**config.mk**
```make
export PLATFORM = asap7
export DESIGN_NAME = syscall_sequencer
export DESIGN_NICKNAME = d
export VERILOG_FILES = /design/src/rtl/syscall_pkg.sv /design/src/rtl/byte_lane_select.sv /design/src/rtl/syscall_sequencer.sv
export SDC_FILE = /design/constraint.sdc
export NUM_CORES = 1
export LEC_CHECK = 0
export ABC_CLOCK_PERIOD_IN_PS = 850
export BUFFER_PORTS_ARGS = -buffer_cell BUFx2_ASAP7_75t_R
export CORE_ASPECT_RATIO = 1.5
export CORE_MARGIN = 1
export CORE_UTILIZATION = 45
export CORNER = TC
export DETAILED_ROUTE_END_ITERATION = 12
export GPL_TIMING_DRIVEN = 0
export PLACE_DENSITY_LB_ADDON = 0.25
export SKIP_LAST_GASP = 1
export SLEW_MARGIN = 25
export SYNTH_ARGS = -nofsm -noshare
export SYNTH_HDL_FRONTEND = slang
export SYNTH_HIERARCHICAL = 1
export SYNTH_MINIMUM_KEEP_SIZE = 0
export SYNTH_SLANG_ARGS = --single-unit
```
**constraint.sdc**
```tcl
# times in ps, capacitances in fF
create_clock -name clock -period 850 [get_ports clock]
set_clock_uncertainty 10 [all_clocks]
set_input_delay 42.5 -clock clock [delete_from_list [all_inputs] [get_ports clock]]
set_output_delay 42.5 -clock clock [all_outputs]
set_load 2 [all_outputs]
```
**src/rtl/syscall_pkg.sv**
```systemverilog
// Shared definitions for the syscall sequencer: syscall codes, register
// index of $v0, the controller state encoding and the supported-code test.
package syscall_pkg;

    localparam logic [31:0] SYS_PRINT_INT  = 32'd1;
    localparam logic [31:0] SYS_PRINT_STR  = 32'd4;
    localparam logic [31:0] SYS_READ_INT   = 32'd5;
    localparam logic [31:0] SYS_EXIT       = 32'd10;
    localparam logic [31:0] SYS_PRINT_CHAR = 32'd11;

    localparam logic [4:0]  V0_REG         = 5'd2;

    typedef enum logic [2:0] {
        ST_IDLE      = 3'd0,
        ST_EMIT      = 3'd1,
        ST_STR_FETCH = 3'd2,
        ST_STR_EMIT  = 3'd3,
        ST_READ_INT  = 3'd4,
        ST_WRITEBACK = 3'd5,
        ST_DONE      = 3'd6,
        ST_HALTED    = 3'd7
    } sys_state_e;

    // True for the codes the sequencer executes; anything else is a NOP.
    function automatic logic is_supported(input logic [31:0] code);
        logic ok;
        case (code)
            SYS_PRINT_INT, SYS_PRINT_STR, SYS_READ_INT,
            SYS_EXIT, SYS_PRINT_CHAR: ok = 1'b1;
            default:                  ok = 1'b0;
        endcase
        return ok;
    endfunction

endpackage

```
**src/rtl/byte_lane_select.sv**
```systemverilog
// Picks one byte out of a 32-bit memory word.
//   word          : memory word
//   lane          : byte address bits [1:0]
//   little_endian : 1 = byte 0 in bits 7:0, 0 = byte 0 in bits 31:24
//   lane_byte     : selected byte
module byte_lane_select (
    input  logic [31:0] word,
    input  logic [1:0]  lane,
    input  logic        little_endian,
    output logic [7:0]  lane_byte
);

    logic [1:0] pos_s;

    // Big-endian storage puts byte 0 in the top lane, so the index is mirrored.
    always_comb begin
        pos_s     = 2'd0;
        lane_byte = 8'd0;
        if (little_endian) begin
            pos_s = lane;
        end else begin
            pos_s = ~lane;
        end
        case (pos_s)
            2'd0:    lane_byte = word[7:0];
            2'd1:    lane_byte = word[15:8];
            2'd2:    lane_byte = word[23:16];
            2'd3:    lane_byte = word[31:24];
            default: lane_byte = 8'd0;
        endcase
    end

endmodule

```
**src/rtl/syscall_sequencer.sv**
```systemverilog
// Multi-cycle SYSCALL executor for the single-cycle MIPS core.
//   clock, reset        : clock, synchronous active-high reset
//   sys_enable, v0, a0  : SYSCALL decode and its register operands
//   mem_rdata           : memory word at sys_addr (combinational)
//   stall               : hold PC and suppress core register/memory writes
//   sys_mem, sys_addr   : borrow the data-memory address port for strings
//   sys_regwrite/data   : one-cycle write-back into $v0
//   out_*               : console output handshake (char or integer)
//   in_*                : console integer input handshake
//   halted              : exit executed, sticky until reset
module syscall_sequencer #(
    parameter int unsigned MAX_STR_LEN   = 256,
    parameter bit          LITTLE_ENDIAN = 1'b1
) (
    input  logic        clock,
    input  logic        reset,
    input  logic        sys_enable,
    input  logic [31:0] v0,
    input  logic [31:0] a0,
    input  logic [31:0] mem_rdata,
    output logic        stall,
    output logic        sys_mem,
    output logic [31:0] sys_addr,
    output logic        sys_regwrite,
    output logic [31:0] sys_data,
    output logic        out_valid,
    output logic        out_kind,
    output logic [31:0] out_data,
    input  logic        out_ready,
    input  logic        in_valid,
    input  logic [31:0] in_data,
    output logic        in_ready,
    output logic        halted
);

    import syscall_pkg::*;

    sys_state_e  state_r,        state_nxt_s;
    logic [31:0] ptr_r,          ptr_nxt_s;
    logic [31:0] count_r,        count_nxt_s;
    logic        out_valid_r,    out_valid_nxt_s;
    logic        out_kind_r,     out_kind_nxt_s;
    logic [31:0] out_data_r,     out_data_nxt_s;
    logic        sys_mem_r,      sys_mem_nxt_s;
    logic [31:0] sys_addr_r,     sys_addr_nxt_s;
    logic        in_ready_r,     in_ready_nxt_s;
    logic        sys_regwrite_r, sys_regwrite_nxt_s;
    logic [31:0] sys_data_r,     sys_data_nxt_s;
    logic        halted_r,       halted_nxt_s;
    logic        stall_s;
    logic [7:0]  lane_byte_s;
    logic [31:0] ptr_inc_s;
    logic [31:0] count_inc_s;

    assign ptr_inc_s   = ptr_r + 32'd1;
    assign count_inc_s = count_r + 32'd1;

    byte_lane_select u_lane (
        .word          (mem_rdata),
        .lane          (ptr_r[1:0]),
        .little_endian (LITTLE_ENDIAN),
        .lane_byte     (lane_byte_s)
    );

    // Next-state and next-output computation; every output is registered, so
    // the values below are what the outputs show in the following cycle.
    always_comb begin
        state_nxt_s        = state_r;
        ptr_nxt_s          = ptr_r;
        count_nxt_s        = count_r;
        out_valid_nxt_s    = out_valid_r;
        out_kind_nxt_s     = out_kind_r;
        out_data_nxt_s     = out_data_r;
        sys_mem_nxt_s      = 1'b0;
        sys_addr_nxt_s     = 32'd0;
        in_ready_nxt_s     = 1'b0;
        sys_regwrite_nxt_s = 1'b0;
        sys_data_nxt_s     = 32'd0;
        halted_nxt_s       = halted_r;
        case (state_r)
            ST_IDLE: begin
                if (sys_enable) begin
                    case (v0)
                        SYS_PRINT_INT: begin
                            state_nxt_s     = ST_EMIT;
                            out_valid_nxt_s = 1'b1;
                            out_kind_nxt_s  = 1'b1;
                            out_data_nxt_s  = a0;
                        end
                        SYS_PRINT_CHAR: begin
                            state_nxt_s     = ST_EMIT;
                            out_valid_nxt_s = 1'b1;
                            out_kind_nxt_s  = 1'b0;
                            out_data_nxt_s  = {24'd0, a0[7:0]};
                        end
                        SYS_PRINT_STR: begin
                            state_nxt_s    = ST_STR_FETCH;
                            ptr_nxt_s      = a0;
                            count_nxt_s    = 32'd0;
                            sys_mem_nxt_s  = 1'b1;
                            sys_addr_nxt_s = {a0[31:2], 2'b00};
                        end
                        SYS_READ_INT: begin
                            state_nxt_s    = ST_READ_INT;
                            in_ready_nxt_s = 1'b1;
                        end
                        SYS_EXIT: begin
                            state_nxt_s  = ST_HALTED;
                            halted_nxt_s = 1'b1;
                        end
                        default: state_nxt_s = ST_IDLE;
                    endcase
                end else begin
                    state_nxt_s = ST_IDLE;
                end
            end
            ST_EMIT: begin
                if (out_ready) begin
                    state_nxt_s     = ST_DONE;
                    out_valid_nxt_s = 1'b0;
                    out_kind_nxt_s  = 1'b0;
                    out_data_nxt_s  = 32'd0;
                end else begin
                    state_nxt_s = ST_EMIT;
                end
            end
            ST_STR_FETCH: begin
                // The fetched byte is held in out_data until the console takes it.
                if (lane_byte_s == 8'd0) begin
                    state_nxt_s = ST_DONE;
                end else begin
                    state_nxt_s     = ST_STR_EMIT;
                    out_valid_nxt_s = 1'b1;
                    out_kind_nxt_s  = 1'b0;
                    out_data_nxt_s  = {24'd0, lane_byte_s};
                end
            end
            ST_STR_EMIT: begin
                if (out_ready) begin
                    out_valid_nxt_s = 1'b0;
                    out_data_nxt_s  = 32'd0;
                    ptr_nxt_s       = ptr_inc_s;
                    count_nxt_s     = count_inc_s;
                    if (count_inc_s == MAX_STR_LEN) begin
                        state_nxt_s = ST_DONE;
                    end else begin
                        state_nxt_s    = ST_STR_FETCH;
                        sys_mem_nxt_s  = 1'b1;
                        sys_addr_nxt_s = {ptr_inc_s[31:2], 2'b00};
                    end
                end else begin
                    state_nxt_s = ST_STR_EMIT;
                end
            end
            ST_READ_INT: begin
                if (in_valid) begin
                    state_nxt_s        = ST_WRITEBACK;
                    sys_regwrite_nxt_s = 1'b1;
                    sys_data_nxt_s     = in_data;
                end else begin
                    state_nxt_s    = ST_READ_INT;
                    in_ready_nxt_s = 1'b1;
                end
            end
            ST_WRITEBACK: state_nxt_s = ST_IDLE;
            // sys_enable is still high here; going straight to IDLE keeps the
            // same SYSCALL from starting again before the PC moves on.
            ST_DONE:      state_nxt_s = ST_IDLE;
            ST_HALTED:    state_nxt_s = ST_HALTED;
            default:      state_nxt_s = ST_IDLE;
        endcase
    end

    // PC stall: combinational in IDLE so the SYSCALL's own cycle is held.
    always_comb begin
        stall_s = 1'b0;
        if (reset) begin
            stall_s = 1'b0;
        end else begin
            case (state_r)
                ST_IDLE:      stall_s = sys_enable && is_supported(v0);
                ST_WRITEBACK: stall_s = 1'b0;
                ST_DONE:      stall_s = 1'b0;
                default:      stall_s = 1'b1;
            endcase
        end
    end

    // State and registered outputs.
    always_ff @(posedge clock) begin
        if (reset) begin
            state_r        <= ST_IDLE;
            ptr_r          <= 32'd0;
            count_r        <= 32'd0;
            out_valid_r    <= 1'b0;
            out_kind_r     <= 1'b0;
            out_data_r     <= 32'd0;
            sys_mem_r      <= 1'b0;
            sys_addr_r     <= 32'd0;
            in_ready_r     <= 1'b0;
            sys_regwrite_r <= 1'b0;
            sys_data_r     <= 32'd0;
            halted_r       <= 1'b0;
        end else begin
            state_r        <= state_nxt_s;
            ptr_r          <= ptr_nxt_s;
            count_r        <= count_nxt_s;
            out_valid_r    <= out_valid_nxt_s;
            out_kind_r     <= out_kind_nxt_s;
            out_data_r     <= out_data_nxt_s;
            sys_mem_r      <= sys_mem_nxt_s;
            sys_addr_r     <= sys_addr_nxt_s;
            in_ready_r     <= in_ready_nxt_s;
            sys_regwrite_r <= sys_regwrite_nxt_s;
            sys_data_r     <= sys_data_nxt_s;
            halted_r       <= halted_nxt_s;
        end
    end

    assign stall        = stall_s;
    assign sys_mem      = sys_mem_r;
    assign sys_addr     = sys_addr_r;
    assign sys_regwrite = sys_regwrite_r;
    assign sys_data     = sys_data_r;
    assign out_valid    = out_valid_r;
    assign out_kind     = out_kind_r;
    assign out_data     = out_data_r;
    assign in_ready     = in_ready_r;
    assign halted       = halted_r;

endmodule

```
# --- Word level (Yosys, flattened, before mapping) ---
# Index checks and enable logic that the tools add are counted.
word_totals:
  regBits: 169
  output_inout_bits: 103
classes:
  addsub: 2
  eq_ne: 24
  mux: 51
  bitwise_logic: 2
  reduce_logical: 18
ops:
  columns: ["operator", "count"]
  rows:
  - ["32-bit two-way mux", 13]
  - ["32-bit one-hot mux with 2 select lines", 4]
  - ["32-bit one-hot mux with 3 select lines", 1]
  - ["32-bit by 1-bit adder with 32-bit output, second input constant", 2]
  - ["32-bit by 3-bit equality test with 1-bit output, second input constant", 2]
  - ["32-bit by 4-bit equality test with 1-bit output, second input constant", 2]
  - ["32-bit by 1-bit equality test with 1-bit output, second input constant", 1]
  - ["32-bit by 9-bit equality test with 1-bit output, second input constant", 1]
  - ["8-bit one-hot mux with 4 select lines", 1]
  - ["3-bit one-hot mux with 7 select lines", 1]
  - ["1-bit two-way mux", 19]
  - ["3-bit two-way mux", 5]
  - ["5-bit AND reduction", 3]
  - ["3-bit equality test, second input constant", 4]
  - ["3-bit one-hot mux with 4 select lines", 1]
  - ["2-bit != test, second input constant", 5]
  - ["8-bit logical NOT", 1]
  - ["1-bit one-hot mux with 2 select lines", 4]
  - ["2-bit OR reduction", 4]
  - ["3-bit by 2-bit equality test with 1-bit output, second input constant", 2]
  - ["1-bit one-hot mux with 3 select lines", 2]
  - ["3-bit nonzero test", 2]
  - ["5-bit OR reduction", 1]
  - ["2-bit equality test, second input constant", 2]
  - ["12 further kinds", 14]

# --- Depth between registers and ports, before layout ---
logic_depth:
  word_depth: 8
  ltp_mapped: 15

# --- By module ---
# The synthesis kept the hierarchy.
modules_own_cells:
  columns: ["mod", "instances", "cells_each", "area_per_inst_um2", "seq_area_each_um2"]
  rows:
  - ["syscall_sequencer", 1, 1009, 125.475, 48.697]
  - ["byte_lane_select", 1, 54, 5.263, 0.000]

# --- Worst setup path before layout ---
# Ideal clock, no wire load.
synth_path:
  path_type: "flip-flop to flip-flop"
  startpoint: "reg ptr_r[0]"
  endpoint: "reg out_data_r[19] (netlist: out_data[19])"
  setup_ps: 21.6
  arrival_ps: 462.1
  required_time_ps: 818.4
  setup_slack_ps: 356.2
  stages_incl_launch_ff: 16
  path_buffers: 3
  cell_sequence: "DFFHQNx1 INVx1 XNOR2x1 BUFx6f AND2x2 OR3x1 OA21x2 OR4x1 OR5x1 NOR3x1 OR4x1 AO21x1 BUFx3 BUFx2 NAND2x1 AOI21x1"
synth_between:
  elab_chain_cells: 5
  elab_cells_between_ends: 8
synth_lines:
  columns: ["element", "line_no", "source"]
  rows:
  - ["start, declared", "syscall_sequencer.sv:39", "logic [31:0] ptr_r, ptr_nxt_s;"]
  - ["start signal, assigned", "syscall_sequencer.sv:206", "ptr_r <= ptr_nxt_s;"]
  - ["2-bit equality test (tied with other cells)", "byte_lane_select.sv:24", "case (pos_s)"]
  - ["8-bit one-hot mux with 4 select lines (*)", "byte_lane_select.sv:24", null]
  - ["named net lane_byte_s[5]", "syscall_sequencer.sv:51", "logic [7:0] lane_byte_s;"]
  - ["8-bit logical NOT (*)", "syscall_sequencer.sv:129", "if (lane_byte_s == 8'd0) begin"]
  - ["2-bit != test (no line) (*)", null, null]
  - ["5-bit AND reduction (no line) (*)", null, null]
  - ["end signal, assigned", "syscall_sequencer.sv:210", "out_data_r <= out_data_nxt_s;"]
  - ["end, declared", "syscall_sequencer.sv:43", "logic [31:0] out_data_r, out_data_nxt_s;"]
# Mark *: on every way through the listed nets, which the timed path passes. The rest lies on a longest branch.
# A chain may end at the register's enable or synchronous reset.

# --- Worst setup path in the final report ---
layout_path:
  startpoint: "reg ptr_r[0]"
  endpoint: "reg out_data_r[22] (netlist: out_data[22])"
# The elaborated chain is that of the path after synthesis.

==> summary.txt <==
Timing
  – Max-slew violation count: 0
  – Setup Viol. Count Final: 0
  – Highest Clock Rate: 1810 MHz
  – Headroom to the max-slew limit: roughly two thirds
  – RSZ-0062 raised after global routing: false
  – Worst-Margin Slew: about 110 ps
  – Final period util: 65.1%
  – Final TNS setup: 0 ps
  – Fin crit period: between 500 and 600 ps
  – Final Hold Viols: 0
  – Final setup margin: 296 ps

Worst hold path
  – WHS Path Cells: 4
  – HP Class: in2reg

Logic synthesis
  – Sequential area share after synthesis: 37.2%
  – Adder-cell area share of the yosys netlist: 0%
  – Xor/xnor share of the synthesized area: 3.46%
  – #FFs+latches synth: 167
  – Synth top area share: 37.2%
  – Simple-Gate Fraction of Synth Area: between 20% and 30%
  – Cell count after synthesis: 1063
  – Unique masters post-synth: 43
  – FFs w/ async S/R, synth: 0%
  – Synthesized area per cell: 0.123 µm²
  – Compound-gate portion of the synthesized area: 21.9%
  – Area contributors post-synth: DFFHQNx1 (37%), AND2x2 (7.4%), INVx1 (5.0%)
  – Largest family of logic cells by synthesized area: simple AND/OR/NAND/NOR gates
  – Main synth FF type: DFFHQNx1
  – Leading area contributor after synthesis: DFFHQNx1
  – Most frequent cells after synthesis: DFFHQNx1 (167), INVx1 (148), AND2x2 (110)
  – Most frequent cell after synthesis: DFFHQNx1
  – Post-Syn Area: 131 µm²
  – Synth warn: 33

Setup path
  – Worst r2r src: ptr_r[0]
  – Critical path's slowest cell: DFFHQNx1
  – Critical path origin: ptr_r[0]
  – Crit path max fanout: 10
  – CP peak stage delay: 66 ps
  – Startpoint Class: flip-flop
  – Critical path capture point type: flip-flop
  – CP Cell Sequence: INVx1, XNOR2x1, BUFx6f, AND2x2, OR3x1, OA21x2, OR4x1, OR5x1, NOR3x1, OR4x1, AO21x1, BUFx3, BUFx3, AND2x2, OA21x2
  – Reg2reg setup slack: 296 ps
  – Worst reg-to-reg path cell count: 15
  – Worst Setup EP: out_data[22]
  – Setup CP Type: reg2reg
  – Reg-to-reg endpoint: out_data[22]
  – Arrival @ worst endpoint: around 620 ps
  – WP data required: ~910 ps

Cells and area
  – N_diodes: 0
  – Share of cells above drive strength 1: 50.9%
  – Fin cells: between 1.5k and 2k
  – Fillers: around 1.6k
  – Layout Area Growth over Synthesis: 30.2%
  – Final-stage net count: 1618

Clocking
  – TritonCTS clock tree: built
  – Clock latency on the worst-skew pair: 87 ps
  – Htree depth: 4
  – CTS Sinks: 167
  – Total CTS buffers: 17
  – Clock-pin slew on the worst setup and hold paths: about 17 ps
  – CTS max path bufs: 2
  – Setup Buffers After CTS: 0
  – CTS root buf: BUFx4
  – PostCTS Resize Cnt: 0

Job
  – Max_cap viols: 0

Global routing
  – Grt ovf: 0
  – Pin count of the biggest net entering global routing: 17
  – First-pass GRT wire length: 5510 µm
  – Vias in the first global route: 11.1k
  – GRT Util Overall: 12.1%

Routing
  – Final WL: 3670 µm
  – M3 wire len: 2050 µm
  – Total number of vias: 11.4k
  – Drt first-iter violations: 180
  – Vias per cell: 6.89
  – Routed Antenna Nets: 0
  – M4 wire length: 317 µm
  – M2 WL: 1100 µm
  – TritonRoute pass-1 iters: 6
  – WL per Instance: 2.22 µm
  – Highest Signal Layer: M5
  – Residual DRC: 0

Floorplan
  – Die W: 15.9 µm
  – IO Pins: 236
  – Die area: 364 µm²
  – Area of the core: slightly below 300 µm²
  – Starting Density: between 40% and 50%
  – Num rows: between 70 and 80
  – Die H: 22.9 µm

Place
  – RePlAce Congestion: 0.580
  – Post-Place Worst Slack: 299 ps
  – Placed Cells: 1453
  – HPWL after DPL: 2700 µm
  – Port bufs: 232

Pwr
  – Pint: between 300 and 400 µW
  – Psw: about 120 µW
  – P_leak: 175 nW
  – Comb pwr share: 8.4%
  – Switching Fraction: about a quarter
  – Peak VDD IR: 0.00126 V
  – Flop pwr share: 49.2%
  – Pwr/cell area: 2780 mW/mm²
  – Clk pwr share: 42.4%

Run status
  – Status: finished clean
cell families after synthesis:
family / after synthesis
and+or+nand+nor: 399
AOI/OAI and AO/OA: 254
buffers and inverters: 213
DFF: 167
xor gates and xnor gates: 28
other: 2
sequential cells by signal, summed over array words and instances, names as in the netlist:
name	flops
count_r	32
halted	1
in_ready	1
out_data	32
out_kind	1
out_valid	1
ptr_r	32
state_r	3
sys_addr	30
sys_data	32
sys_mem	1
sys_regwrite	1
worst min path at each step:
| stage | startpoint | endpoint | slack (ps) |
|---|---|---|---|
| finish | a0[26] | sys_addr[26] | 5 |
| global route | a0[26] | sys_addr[26] | 0.3 |
| CTS | a0[10] | sys_addr[10] | 0.1 |
| detailed placement | halted | halted | 45 |
| global placement | halted | halted | 44 |
| floorplan | a0[15] | sys_addr[15] | 39 |
power groups by stage:
stage          registers (mW)  logic (mW)  clock network [mW]
3_3_place_gp            0.241      0.0285                   0
5_1_grt                 0.232      0.0412               0.209
3_5_place_dp            0.241      0.0286                   0
6_report                0.233      0.0397               0.200
2_1_floorplan           0.241      0.0137                   0
4_1_cts                 0.233      0.0392               0.202
worst max-delay path: cells and delay by family, from the launching register on:
family | cells | cell delay, ps
buffers and inverters | 4 | 125
AND/OR/NAND/NOR | 7 | 225
flip-flops | 1 | 66
XOR/XNOR | 1 | 41
AO/OA/AOI/OAI | 3 | 63
cells in the final DEF, fill, tap and decap left out, types with 14 or more instances in the layout:
| cell | synthesis | final |
|---|---|---|
| BUFx2 | 54 | 454 |
| DFFHQNx1 | 167 | 167 |
| INVx1 | 148 | 148 |
| AND2x2 | 110 | 110 |
| AND3x1 | 67 | 67 |
| OA21x2 | 58 | 58 |
| AO21x1 | 55 | 55 |
| OR3x1 | 52 | 52 |
| NAND2x1 | 48 | 48 |
| OR4x1 | 37 | 37 |
| NOR2x1 | 36 | 36 |
| AOI21x1 | 34 | 34 |
| OA211x2 | 19 | 19 |
| OR2x2 | 18 | 18 |
| AO22x2 | 18 | 18 |
| BUFx10 | 0 | 17 |
| OAI21x1 | 16 | 16 |
| AO221x1 | 14 | 14 |
| XNOR2x2 | 14 | 14 |
through the flow:
step | hold WS [ps] | power [mW] | cell area (µm²) | utilization [%]
global placement | 44.2 | 0.269 | 152 | 52.8
floorplan | 39.1 | 0.255 | 131 | -
finish | 5.08 | 0.473 | 170 | 59.0
global route | 0.315 | 0.482 | 170 | 59.0
detailed placement | 44.8 | 0.270 | 152 | 52.8
CTS | 0.118 | 0.474 | 170 | 58.9
per-layer routing:
layer | GRT usage [%] | up-vias
M7 | 0 | -
M6 | 0 | 0
M5 | 4.96 | 0
M4 | 2.55 | 204
M3 | 28.9 | 706
M2 | 21.6 | 6037
M1 | - | 4435
timing repair:
action | 4_1_cts | 5_1_grt
hold buffers | 165 | 2
setup endpoints to repair | 0 | 0
hold endpoints to repair | 113 | 2
final cells by class:
class	count	area [µm²]	area share, %
clock buffer	20	3.76	2.21
inverter	148	6.47	3.80
clock inverter	12	1.94	1.14
sequential	167	48.7	28.6
tap	154	4.49	2.64
buffer	65	5.42	3.19
tie	6	0.262	0.154
multi-input combinational	681	70.1	41.2
timing repair buffer	399	29.1	17.1
Power figures use the tool's default switching activity.
